**src/rtl/equiv_sweep_ctrl.sv**
```systemverilog
// equiv_sweep_ctrl: exhaustive equivalence sequencer for a canonical/minimised
// combinational block pair. It drives every input combination onto the block
// under test, compares each canonical output with its minimised twin, and
// reports the mismatch count, the first failing vector and its output mask.
//
// Optional build macro: EQUIV_STOP_ON_FAIL_EN
//   When defined, the first mismatch ends the sweep at once. vec then holds
//   the failing vector so it can be inspected on the board LEDs.
//   When undefined, every sweep runs through all 2^W_IN vectors.
//
// SETTLE must be in the range 1..15, which fits the 4-bit settle counter.

module equiv_sweep_ctrl #(
    parameter int unsigned W_IN   = 4,
    parameter int unsigned W_OUT  = 3,
    parameter int unsigned SETTLE = 1
) (
    input  logic              clk,
    input  logic              rst,
    input  logic              start,
    input  logic              abort,
    output logic [W_IN-1:0]   vec,
    input  logic [W_OUT-1:0]  f_ref,
    input  logic [W_OUT-1:0]  f_min,
    output logic              busy,
    output logic              done,
    output logic              pass,
    output logic [W_IN:0]     err_cnt,
    output logic [W_IN-1:0]   first_vec,
    output logic [W_OUT-1:0]  first_mask
);

    localparam int unsigned CW    = 4;
    localparam int unsigned W_CNT = W_IN + 1;

    typedef enum logic [1:0] {
        IDLE = 2'd0,
        RUN  = 2'd1,
        FIN  = 2'd2
    } state_t;

    state_t          state;
    logic [CW-1:0]   cnt;

    logic [W_OUT-1:0] diff_c;
    logic             mismatch_c;
    logic             sample_c;
    logic             last_c;
    logic             first_err_c;

    // Compare terms for the vector currently held on the block under test
    assign diff_c      = f_ref ^ f_min;
    assign mismatch_c  = |diff_c;
    assign sample_c    = (cnt == CW'(SETTLE - 1));
    assign last_c      = (vec == {W_IN{1'b1}});
    assign first_err_c = (err_cnt == '0);

    // Sweep sequencer: state, vector stepping, settle timing and result capture
    always_ff @(posedge clk) begin
        if (rst) begin
            state      <= IDLE;
            cnt        <= '0;
            vec        <= '0;
            busy       <= 1'b0;
            done       <= 1'b0;
            pass       <= 1'b0;
            err_cnt    <= '0;
            first_vec  <= '0;
            first_mask <= '0;
        end else begin
            done <= 1'b0;
            case (state)
                IDLE: begin
                    // start outranks a simultaneous abort here
                    if (start) begin
                        state      <= RUN;
                        cnt        <= '0;
                        vec        <= '0;
                        busy       <= 1'b1;
                        pass       <= 1'b0;
                        err_cnt    <= '0;
                        first_vec  <= '0;
                        first_mask <= '0;
                    end
                end

                RUN: begin
                    if (abort) begin
                        // partial err_cnt / first_* are kept for inspection
                        state <= IDLE;
                        cnt   <= '0;
                        busy  <= 1'b0;
                        pass  <= 1'b0;
                    end else if (sample_c) begin
                        cnt <= '0;
                        if (mismatch_c) begin
                            err_cnt <= err_cnt + W_CNT'(1);
                            if (first_err_c) begin
                                first_vec  <= vec;
                                first_mask <= diff_c;
                            end
                        end
`ifdef EQUIV_STOP_ON_FAIL_EN
                        if (mismatch_c) begin
                            state <= FIN;
                            busy  <= 1'b0;
                            done  <= 1'b1;
                            pass  <= 1'b0;
                        end else if (last_c) begin
                            state <= FIN;
                            busy  <= 1'b0;
                            done  <= 1'b1;
                            pass  <= first_err_c;
                        end else begin
                            vec <= vec + W_IN'(1);
                        end
`else
                        if (last_c) begin
                            // vec holds the last vector rather than wrapping
                            state <= FIN;
                            busy  <= 1'b0;
                            done  <= 1'b1;
                            pass  <= first_err_c && !mismatch_c;
                        end else begin
                            vec <= vec + W_IN'(1);
                        end
`endif
                    end else begin
                        cnt <= cnt + CW'(1);
                    end
                end

                FIN: begin
                    // start and abort are ignored for this single cycle
                    state <= IDLE;
                end

                default: begin
                    state <= IDLE;
                    busy  <= 1'b0;
                end
            endcase
        end
    end

endmodule

```
**config.mk**
```make
export PLATFORM = ihp-sg13g2
export DESIGN_NAME = equiv_sweep_ctrl
export DESIGN_NICKNAME = d
export VERILOG_FILES = /design/src/rtl/equiv_sweep_ctrl.sv
export SDC_FILE = /design/constraint.sdc
export NUM_CORES = 1
export LEC_CHECK = 0
export BUFFER_PORTS_ARGS = -buffer_cell sg13g2_buf_2
export CAP_MARGIN = 20
export CORE_MARGIN = 20
export CORE_UTILIZATION = 47
export DETAILED_ROUTE_END_ITERATION = 7
export PLACE_DENSITY_LB_ADDON = 0.12
export SLEW_MARGIN = 20
export SYNTH_ARGS = -nofsm -noshare
export SYNTH_HDL_FRONTEND = slang
export SYNTH_SLANG_ARGS = --single-unit
```
**constraint.sdc**
```tcl
create_clock -name clk -period 1.15 [get_ports clk]
set_input_delay 0.0575 -clock clk [delete_from_list [all_inputs] [get_ports clk]]
set_output_delay 0.0575 -clock clk [all_outputs]
set_load 0.05 [all_outputs]
```
==> key figures, run 1 <==
STA
  • Max-fanout violation count: 0
  • Pins over their slew limit: 0
  • Worst-margin pin slew: 0.297 ns
  • Count of final hold-check violations: 0
  • Fin crit share: 102%
  • Relative slew margins: 88.2%
  • RSZ-0062 raised after global routing: true
  • Final WS setup: -0.0212 ns
  • Clock skew: 0.00772 ns
  • Min Tclk post-route: 1.17 ns
  • Setup violators final: 6
  • Max Clock Freq: 854 MHz

Synth
  • FF+latch count, synth: 25
  • Syn. warnings: 1
  • Synth Area per Inst: 16.2 um2
  • Main combinational cell family by area after synthesis: simple AND/OR/NAND/NOR gates
  • Post-Synthesis Cells: 151
  • Compound-Gate Fraction of Synth Area: 12.7%
  • Post-synthesis sequential area ratio: 50.0%
  • Yosys cell types: 28
  • Simple-Gate Fraction of Synth Area: 25.9%
  • Post-synthesis mux area share: 2.97%
  • Xor/xnor share of the synthesized area: 2.37%
  • Syn Std Cell Area: 2450 um2

CTS
  • Clock tree buffer depth: 2
  • CTS tree: done
  • Hold-fix buffers, CTS: 0
  • Clk slew on worst S/H paths: 0.05 ns
  • H-tree depth: 2
  • Total CTS buffers: 5
  • Clk sinks: 25
  • Worst skew pair latency: 0.20 ns
  • Clk root buf: buf_4

Layout
  • Share of cells above drive strength 1: 24.1%
  • Commonest non-fill, non-tap cell in the layout: buf_2
  • NumNets Final: 246
  • Most frequent cells in the layout: 32 x buf_2, 25 x tiehi, 25 x buf_1, 23 x dfrbpq_1, 16 x inv_1
  • Layout area overhead: 31.0%
  • Fin cells: 237
  • Number of diodes: 0
  • Design area: 3210 um2

Power and ir drop
  • Total chip power: 1720 uW
  • VDD IR-drop max: 0.00574 V
  • Seq pwr share: 69.5%
  • Sw Share: 17.9%
  • Switch Pwr: 307 uW
  • Combinational power share: 8.8%
  • Cell-internal power: 1410 uW
  • Clk network pwr share: 21.7%
  • Leakage power: 0.121 uW
  • Power Density: 535 nW/um2

Outcome
  • Outcome: finished with violations
  • Violated checks: negative setup slack

Setup path
  • Crit Path Max Fanout: 6
  • Arr. time, crit path: 1.24 ns
  • Worst setup EP type: flop
  • Startpoint type of the worst setup path: flop
  • Reg2reg path depth: 7
  • Reg2reg start: cnt[2]
  • Worst R2R Setup Slack: -0.02 ns
  • Worst Setup Path Type: reg2reg
  • Worst R2R End: first_mask[1]
  • Worst Path Required: 1.22 ns

GRT
  • First-pass GRT wire length: 7650 um
  • GRT Util Overall: 5.66%
  • Vias in the first global route: 1245
  • Largest net degree at the start of global routing: 9
  • Initial antenna violation count: 0
  • Remaining global-route overflow: 0

Detailed routing
  • DR vias/cell: 5.37
  • Initial DRC count: 116
  • Number of remaining DRC errors: 0
  • Total Wirelength: 4970 um
  • Detailed Routing Iterations Pass 1: 4
  • DR vias: 1273
  • WL per Instance: 21.0 um
  • DRT antenna net count: 0

Floorplan
  • Starting density of the core: 50.0%
  • Core box area: 4900 um2
  • Row count: 18
  • Top-level port count: 29
  • Die area: 12600 um2
  • DIE WIDTH: 112 um
  • Tapcell Cnt: 0
  • Die height: 112 um

Placement
  • Dpl cell area: 3000 um2
  • Placed Cells: 224
  • Routability congestion estimate: 0.499
  • DP HPWL: 4010 um
  • Port buffer count: 28

Hold path
  • Hold Path Sink: err_cnt[1]
  • Hold Path Depth: 2
  • Worst Hold Launch: rst
  • Hold Crit Class: in2reg

Flow run
  • Max cap viols: 0
-- state kept, by name (all words and copies together) (netlist names) --
name / count
cnt: 4
pass: 1
first_vec: 4
state: 2
busy: 1
first_mask: 3
vec: 4
err_cnt: 5
done: 1
-- cell usage after synthesis (all sizes together) --
master  number  area [um2]
or2          1        9.07
dfrbpq      25        1220
nand2        8        58.1
inv         13        70.8
nor2        15         109
a22oi        1        10.8
o21ai       15         136
a221oi       1        14.5
nor3        11        99.8
nor2b        5        45.4
a21oi       15         136
and3         1        12.7
and2         1        9.07
nand2b       8        72.6
or4          3        43.5
xor2         4        58.1
a21o         1        12.7
nand4        7        76.2
tiehi        1        7.26
or3          1        12.7
buf          4        68.9
mux2         4        72.6
nor4         4        65.3
nand3b       1        12.7
nand3        1        9.07
-- what timing repair did --
item	CTS	global route
endpoints found under the setup margin	12	19
pin swaps	2	8
resized for setup	4	15
setup buffers	1	5
-- critical path, cell delays in order, from the launching register on --
cell and delay (ns):
dfrbpq_2 0.20, nor4_2 0.18, nand4_1 0.19, buf_2 0.14
nor4_2 0.09, buf_4 0.14, nand2_1 0.06, o21ai_1 0.04
-- how the worst max path moves through the flow --
stage | start | endpoint | slack, ns | cells past startpoint
5_1_grt | state[1] | cnt[3] | -0.1 | 6
3_3_place_gp | cnt[3] | vec[2] | 0.03 | 5
4_1_cts | cnt[2] | first_mask[0] | 0.001 | 7
2_1_floorplan | cnt[0] | first_mask[0] | -0.07 | 6
3_5_place_dp | cnt[2] | first_mask[0] | -0.03 | 6
6_report | cnt[2] | first_mask[1] | -0.02 | 7
-- per-stage QoR --
stage / util (%) / TNS [ns] / worst slack, ns / hold slack, ns
floorplan: - / -0.466 / -0.0699 / 0.212
global placement: 61.1 / 0 / 0.0274 / 0.223
detailed placement: 61.1 / -0.169 / -0.0316 / 0.226
CTS: 63.5 / 0 / 0.00102 / 0.0151
global route: 65.4 / -1.18 / -0.0955 / 0.0193
finish: 65.4 / -0.0809 / -0.0212 / 0.0240
-- routing by layer --
| metal | up-vias | routed length (um) | GRT usage, % |
|---|---|---|---|
| Metal3 | 27 | 2030 | 8.20 |
| Metal2 | 552 | 2780 | 15.2 |
| Metal1 | 694 | - | - |
| Metal4 | 0 | 158 | 0.156 |
| Metal5 | - | 0 | 0 |
-- power groups by stage --
stage | combinational [uW] | sequential (uW) | clock [uW]
floorplan | 70.4 | 1230 | 0
global placement | 134 | 1210 | 0
detailed placement | 136 | 1210 | 0
CTS | 140 | 1190 | 387
global route | 167 | 1190 | 416
finish | 150 | 1190 | 373
-- layout make-up --
class | instances | area (um2)
tie cells | 25 | 181
repair buffers | 58 | 486
multi-input cells | 108 | 1150
clock inverters | 3 | 16.3
clock buffers | 5 | 72.6
inverters | 13 | 70.8
flip-flops and latches | 25 | 1230
fillers | 254 | 1690
-- cells by family (layout without fill, tap and decap cells) --
group	Yosys count	count (layout)
buffers and inverters	17	79
muxes	4	4
and+or+nand+nor	67	67
DFF	25	25
AOI/OAI and AO/OA	33	33
other	1	25
xor gates and xnor gates	4	4
Note: power is estimated with default switching activity, not from simulation.
==> run 2: changes to the inputs <==
--- a/config.mk
+++ b/config.mk
@@ -11,6 +11,7 @@
 export CORE_UTILIZATION = 47
 export DETAILED_ROUTE_END_ITERATION = 7
 export PLACE_DENSITY_LB_ADDON = 0.12
+export SKIP_CTS_REPAIR_TIMING = 1
 export SLEW_MARGIN = 20
 export SYNTH_ARGS = -nofsm -noshare
 export SYNTH_HDL_FRONTEND = slang
==> key figures, run 2 (same netlist as run 1, synthesis figures left out) <==
Detailed routing
  • DRT antenna net count: 0
  • Wl on Metal2: 2860 um
  • WL Metal3: 2030 um
  • WL per Instance: 20.9 um
  • DR vias/cell: 5.29
  • Total Wirelength: 5030 um
  • Number of remaining DRC errors: 0
  • Metal4 routed WL: 144 um
  • DR top layer: Metal4
  • Detailed Routing Iterations Pass 1: 4
  • DR vias: 1276
  • Initial DRC count: 92

Floorplan
  • DIE WIDTH: 112 um
  • Row count: 18
  • Starting density of the core: 50.0%
  • Die height: 112 um
  • Top-level port count: 29
  • Core box area: 4900 um2
  • Die area: 12600 um2
  • Tapcell Cnt: 0

Setup path
  • Worst Setup Path Type: reg2reg
  • Startpoint type of the worst setup path: flop
  • Arr. time, crit path: 1.22 ns
  • Worst setup EP type: flop
  • Crit Path Max Fanout: 3
  • Worst Path Required: 1.23 ns

STA
  • Fin crit share: 99.6%
  • Final setup TNS: 0 ns
  • Setup violators final: 0
  • RSZ-0062 raised after global routing: true
  • Pins over their slew limit: 0
  • Max Clock Freq: 873 MHz
  • Count of final hold-check violations: 0
  • Clock skew: 0.00755 ns
  • Final WS setup: 0.00493 ns
  • Relative slew margins: 88.2%
  • Min Hold Slack: 0.0256 ns
  • Min Tclk post-route: 1.15 ns
  • Worst-margin pin slew: 0.297 ns
  • Max-fanout violation count: 0

CTS
  • CTS tree: done
  • Clk sinks: 25
  • Total CTS buffers: 5
  • Clock tree buffer depth: 2
  • Clk root buf: buf_4
  • Worst skew pair latency: 0.20 ns
  • Clk slew on worst S/H paths: 0.05 ns
  • H-tree depth: 2

Layout
  • Biggest register: err_cnt
  • NumNets Final: 250
  • Share of cells above drive strength 1: 25.3%
  • Most frequent cells in the layout: 33 x buf_2, 28 x buf_1, 25 x tiehi, 23 x dfrbpq_1, 16 x inv_1
  • Max reg flops: 5
  • Commonest non-fill, non-tap cell in the layout: buf_2
  • Number of diodes: 0
  • Finished Core Util: 66.5%
  • Layout area overhead: 33.1%
  • Filler cell count: 259

Placement
  • DP HPWL: 4010 um
  • Setup WS pre-CTS: -0.0316 ns
  • Routability congestion estimate: 0.499
  • Port buffer count: 28

GRT
  • Initial antenna violation count: 0
  • Largest net degree at the start of global routing: 9
  • Vias in the first global route: 1240
  • GRT Util Overall: 5.64%
  • Remaining global-route overflow: 0
  • First-pass GRT wire length: 7620 um

Flow run
  • Max cap viols: 0

Power and ir drop
  • VDD IR-drop max: 0.00228 V
  • Power Density: 528 nW/um2
  • Leakage power: 0.116 uW

Hold path
  • Hold Crit Class: in2reg

Outcome
  • Outcome: completed
[run 2: cell type report]
cell class | instances | area (um2) | share of cell area, %
clock inverter | 3 | 16.3 | 0.501
multi-input combinational | 108 | 1170 | 35.9
sequential | 25 | 1230 | 37.7
timing repair buffer | 62 | 517 | 15.9
clock buffer | 5 | 72.6 | 2.23
inverter | 13 | 70.8 | 2.17
tie | 25 | 181 | 5.57
[run 2: worst paths after layout]
kind,from,end,slack (ns),cells past startpoint
setup / recovery,cnt[2],first_vec[0],0.005,6
hold / removal,rst,err_cnt[1],0.03,2
setup reg to reg,cnt[2],first_vec[0],0.005,6
hold reg to reg,first_vec[2],first_vec[2],0.30,2
[run 2: metrics by stage]
step | cells | power (uW) | area, um2
detailed placement | 224 | 1350 | 3000
CTS | 232 | 1720 | 3080
global route | 241 | 1780 | 3260
finish | 241 | 1720 | 3260
floorplan | 175 | 1300 | 2620
global placement | 224 | 1340 | 3000
[run 2: report_power, final]
part	internal [uW]	switching, uW
Clock	169	202
Combinational	55.4	99.9
Sequential	1190	5.95
[run 2: routing by layer]
layer / vias to the layer above / track usage, %
Metal1: 704 / -
Metal2: 546 / 15.2
Metal3: 26 / 8.14
Metal4: 0 / 0.156
Metal5: - / 0
[run 2: worst max-delay path: stages (launching register included)]
cell      delay (ns)
dfrbpq_2        0.20
or4_1           0.26
buf_2           0.11
buf_2           0.08
or4_1           0.16
mux2_1          0.13
a21oi_2         0.08
==> run 3: changes to the inputs <==
--- a/config.mk
+++ b/config.mk
@@ -7,8 +7,10 @@
 export LEC_CHECK = 0
 export BUFFER_PORTS_ARGS = -buffer_cell sg13g2_buf_2
 export CAP_MARGIN = 20
+export CELL_PAD_IN_SITES_DETAIL_PLACEMENT = 0
+export CELL_PAD_IN_SITES_GLOBAL_PLACEMENT = 1
 export CORE_MARGIN = 20
-export CORE_UTILIZATION = 47
+export CORE_UTILIZATION = 39
 export DETAILED_ROUTE_END_ITERATION = 7
 export PLACE_DENSITY_LB_ADDON = 0.12
 export SKIP_CTS_REPAIR_TIMING = 1
==> key figures, run 3 (same netlist as run 1, synthesis figures left out) <==
Hold path
  • Hold Crit Class: in2reg

CTS
  • Worst skew pair latency: 0.19 ns
  • Total CTS buffers: 5
  • H-tree depth: 2
  • Clk sinks: 25
  • Clk slew on worst S/H paths: 0.05 ns
  • Clock tree buffer depth: 2
  • CTS tree: done
  • Clk root buf: buf_4

Setup path
  • Buf+Inv Stages, Crit Path: 1
  • Worst Path Required: 1.23 ns
  • Startpoint type of the worst setup path: flop
  • Crit path max-delay family: simple AND/OR/NAND/NOR gates
  • Crit path max-delay cell type: or4_1
  • Worst path cell trace: or4_1, buf_1, nor4_2, and2_1, mux2_1, nor2b_1
  • Worst Setup Path Type: reg2reg
  • Worst R2R Setup Slack: -0.02 ns
  • Crit Path Max Fanout: 3
  • Arr. time, crit path: 1.25 ns
  • Worst setup EP type: flop
  • Largest stage delay on the critical path: 0.25 ns

Layout
  • Filler cell count: 362
  • Finished Core Util: 54.1%
  • NumNets Final: 251
  • Layout area overhead: 31.6%
  • Commonest non-fill, non-tap cell in the layout: buf_2
  • Design area: 3220 um2
  • Number of diodes: 0
  • Max reg flops: 5
  • Share of cells above drive strength 1: 22.3%
  • Combined area of the multi-input logic cells: 1130 um2
  • Biggest register: err_cnt
  • Most frequent cells in the layout: 32 x buf_2, 30 x buf_1, 25 x tiehi, 22 x dfrbpq_1, 16 x inv_1
  • Register area: 1230 um2

STA
  • Min Tclk post-route: 1.17 ns
  • Max-fanout violation count: 0
  • Min Hold Slack: 0.0402 ns
  • Count of final hold-check violations: 0
  • Fin crit share: 102%
  • Worst-margin pin slew: 0.201 ns
  • RSZ-0062 raised after global routing: true
  • Clock skew: 0.00490 ns
  • Relative slew margins: 92.0%
  • Setup violators final: 1
  • Pins over their slew limit: 0
  • Max Clock Freq: 856 MHz
  • Final WS setup: -0.0182 ns

Power and ir drop
  • Total chip power: 1710 uW
  • VDD IR-drop max: 0.00382 V
  • Clk network pwr share: 21.1%
  • Power Density: 530 nW/um2
  • Sw Share: 17.3%
  • Cell-internal power: 1410 uW
  • Seq pwr share: 70.0%
  • Combinational power share: 8.9%
  • Switch Pwr: 295 uW
  • Leakage power: 0.181 uW

Placement
  • Dpl cell area: 3000 um2
  • Port buffer count: 28
  • DP HPWL: 3880 um
  • Routability congestion estimate: 0.493

GRT
  • First-pass GRT wire length: 7550 um
  • Remaining global-route overflow: 0
  • Largest net degree at the start of global routing: 9
  • GRT Util Overall: 4.80%
  • Initial antenna violation count: 0
  • Vias in the first global route: 1280

Floorplan
  • Core box area: 5950 um2
  • DIE WIDTH: 119 um
  • Die height: 119 um
  • Die area: 14200 um2
  • Starting density of the core: 41.1%
  • Top-level port count: 29
  • Row count: 20
  • Tapcell Cnt: 0

Outcome
  • Outcome: finished with violations
  • Violated checks: negative setup slack

Detailed routing
  • Detailed Routing Iterations Pass 1: 4
  • DRT antenna net count: 0
  • Total Wirelength: 4950 um
  • Initial DRC count: 62
  • DR vias/cell: 5.40
  • DR vias: 1308
  • Number of remaining DRC errors: 0
  • WL per Instance: 20.4 um

Flow run
  • Max cap viols: 0
run 3: cell types whose count changed in the layout (fill, tap and decap cells not counted), sizes merged:
cell	before	now
buf	67	68
run 3: worst paths after layout:
check	cells after the start	endpoint	startpoint
max	6	vec[2]	cnt[2]
min	2	err_cnt[0]	rst
max reg2reg	6	vec[2]	cnt[2]
min reg2reg	2	first_vec[2]	first_vec[2]
run 3: per-layer routing:
layer | wire length, um | vias to the layer above | global-route usage (%)
Metal5 | 0 | - | 0
Metal1 | - | 703 | -
Metal2 | 2790 | 574 | 12.3
Metal3 | 2050 | 31 | 7.54
Metal4 | 106 | 0 | 0
run 3: stage by stage:
| stage | std cells | worst slack [ns] | TNS [ns] |
|---|---|---|---|
| final | 242 | -0.0182 | -0.0182 |
| after global placement | 225 | 0.00255 | 0 |
| after floorplan | 175 | -0.0699 | -0.466 |
| after detailed placement | 225 | -0.0201 | -0.0648 |
| after global routing | 242 | -0.0633 | -0.353 |
| after CTS | 233 | -0.0470 | -0.286 |
run 3: cell type report:
| cell class | instances | area share [%] |
|---|---|---|
| sequential | 25 | 38.2 |
| clock inverter | 3 | 0.507 |
| tie | 25 | 5.63 |
| inverter | 13 | 2.20 |
| clock buffer | 5 | 2.25 |
| timing repair buffer | 63 | 16.2 |
| multi-input combinational | 108 | 35.0 |
run 3: power groups by stage:
stage	Clock, uW	Combinational (uW)	Sequential [uW]
2_1_floorplan	0	70.4	1230
3_3_place_gp	0	136	1210
3_5_place_dp	0	136	1210
4_1_cts	381	137	1190
5_1_grt	408	166	1190
6_report	360	152	1190
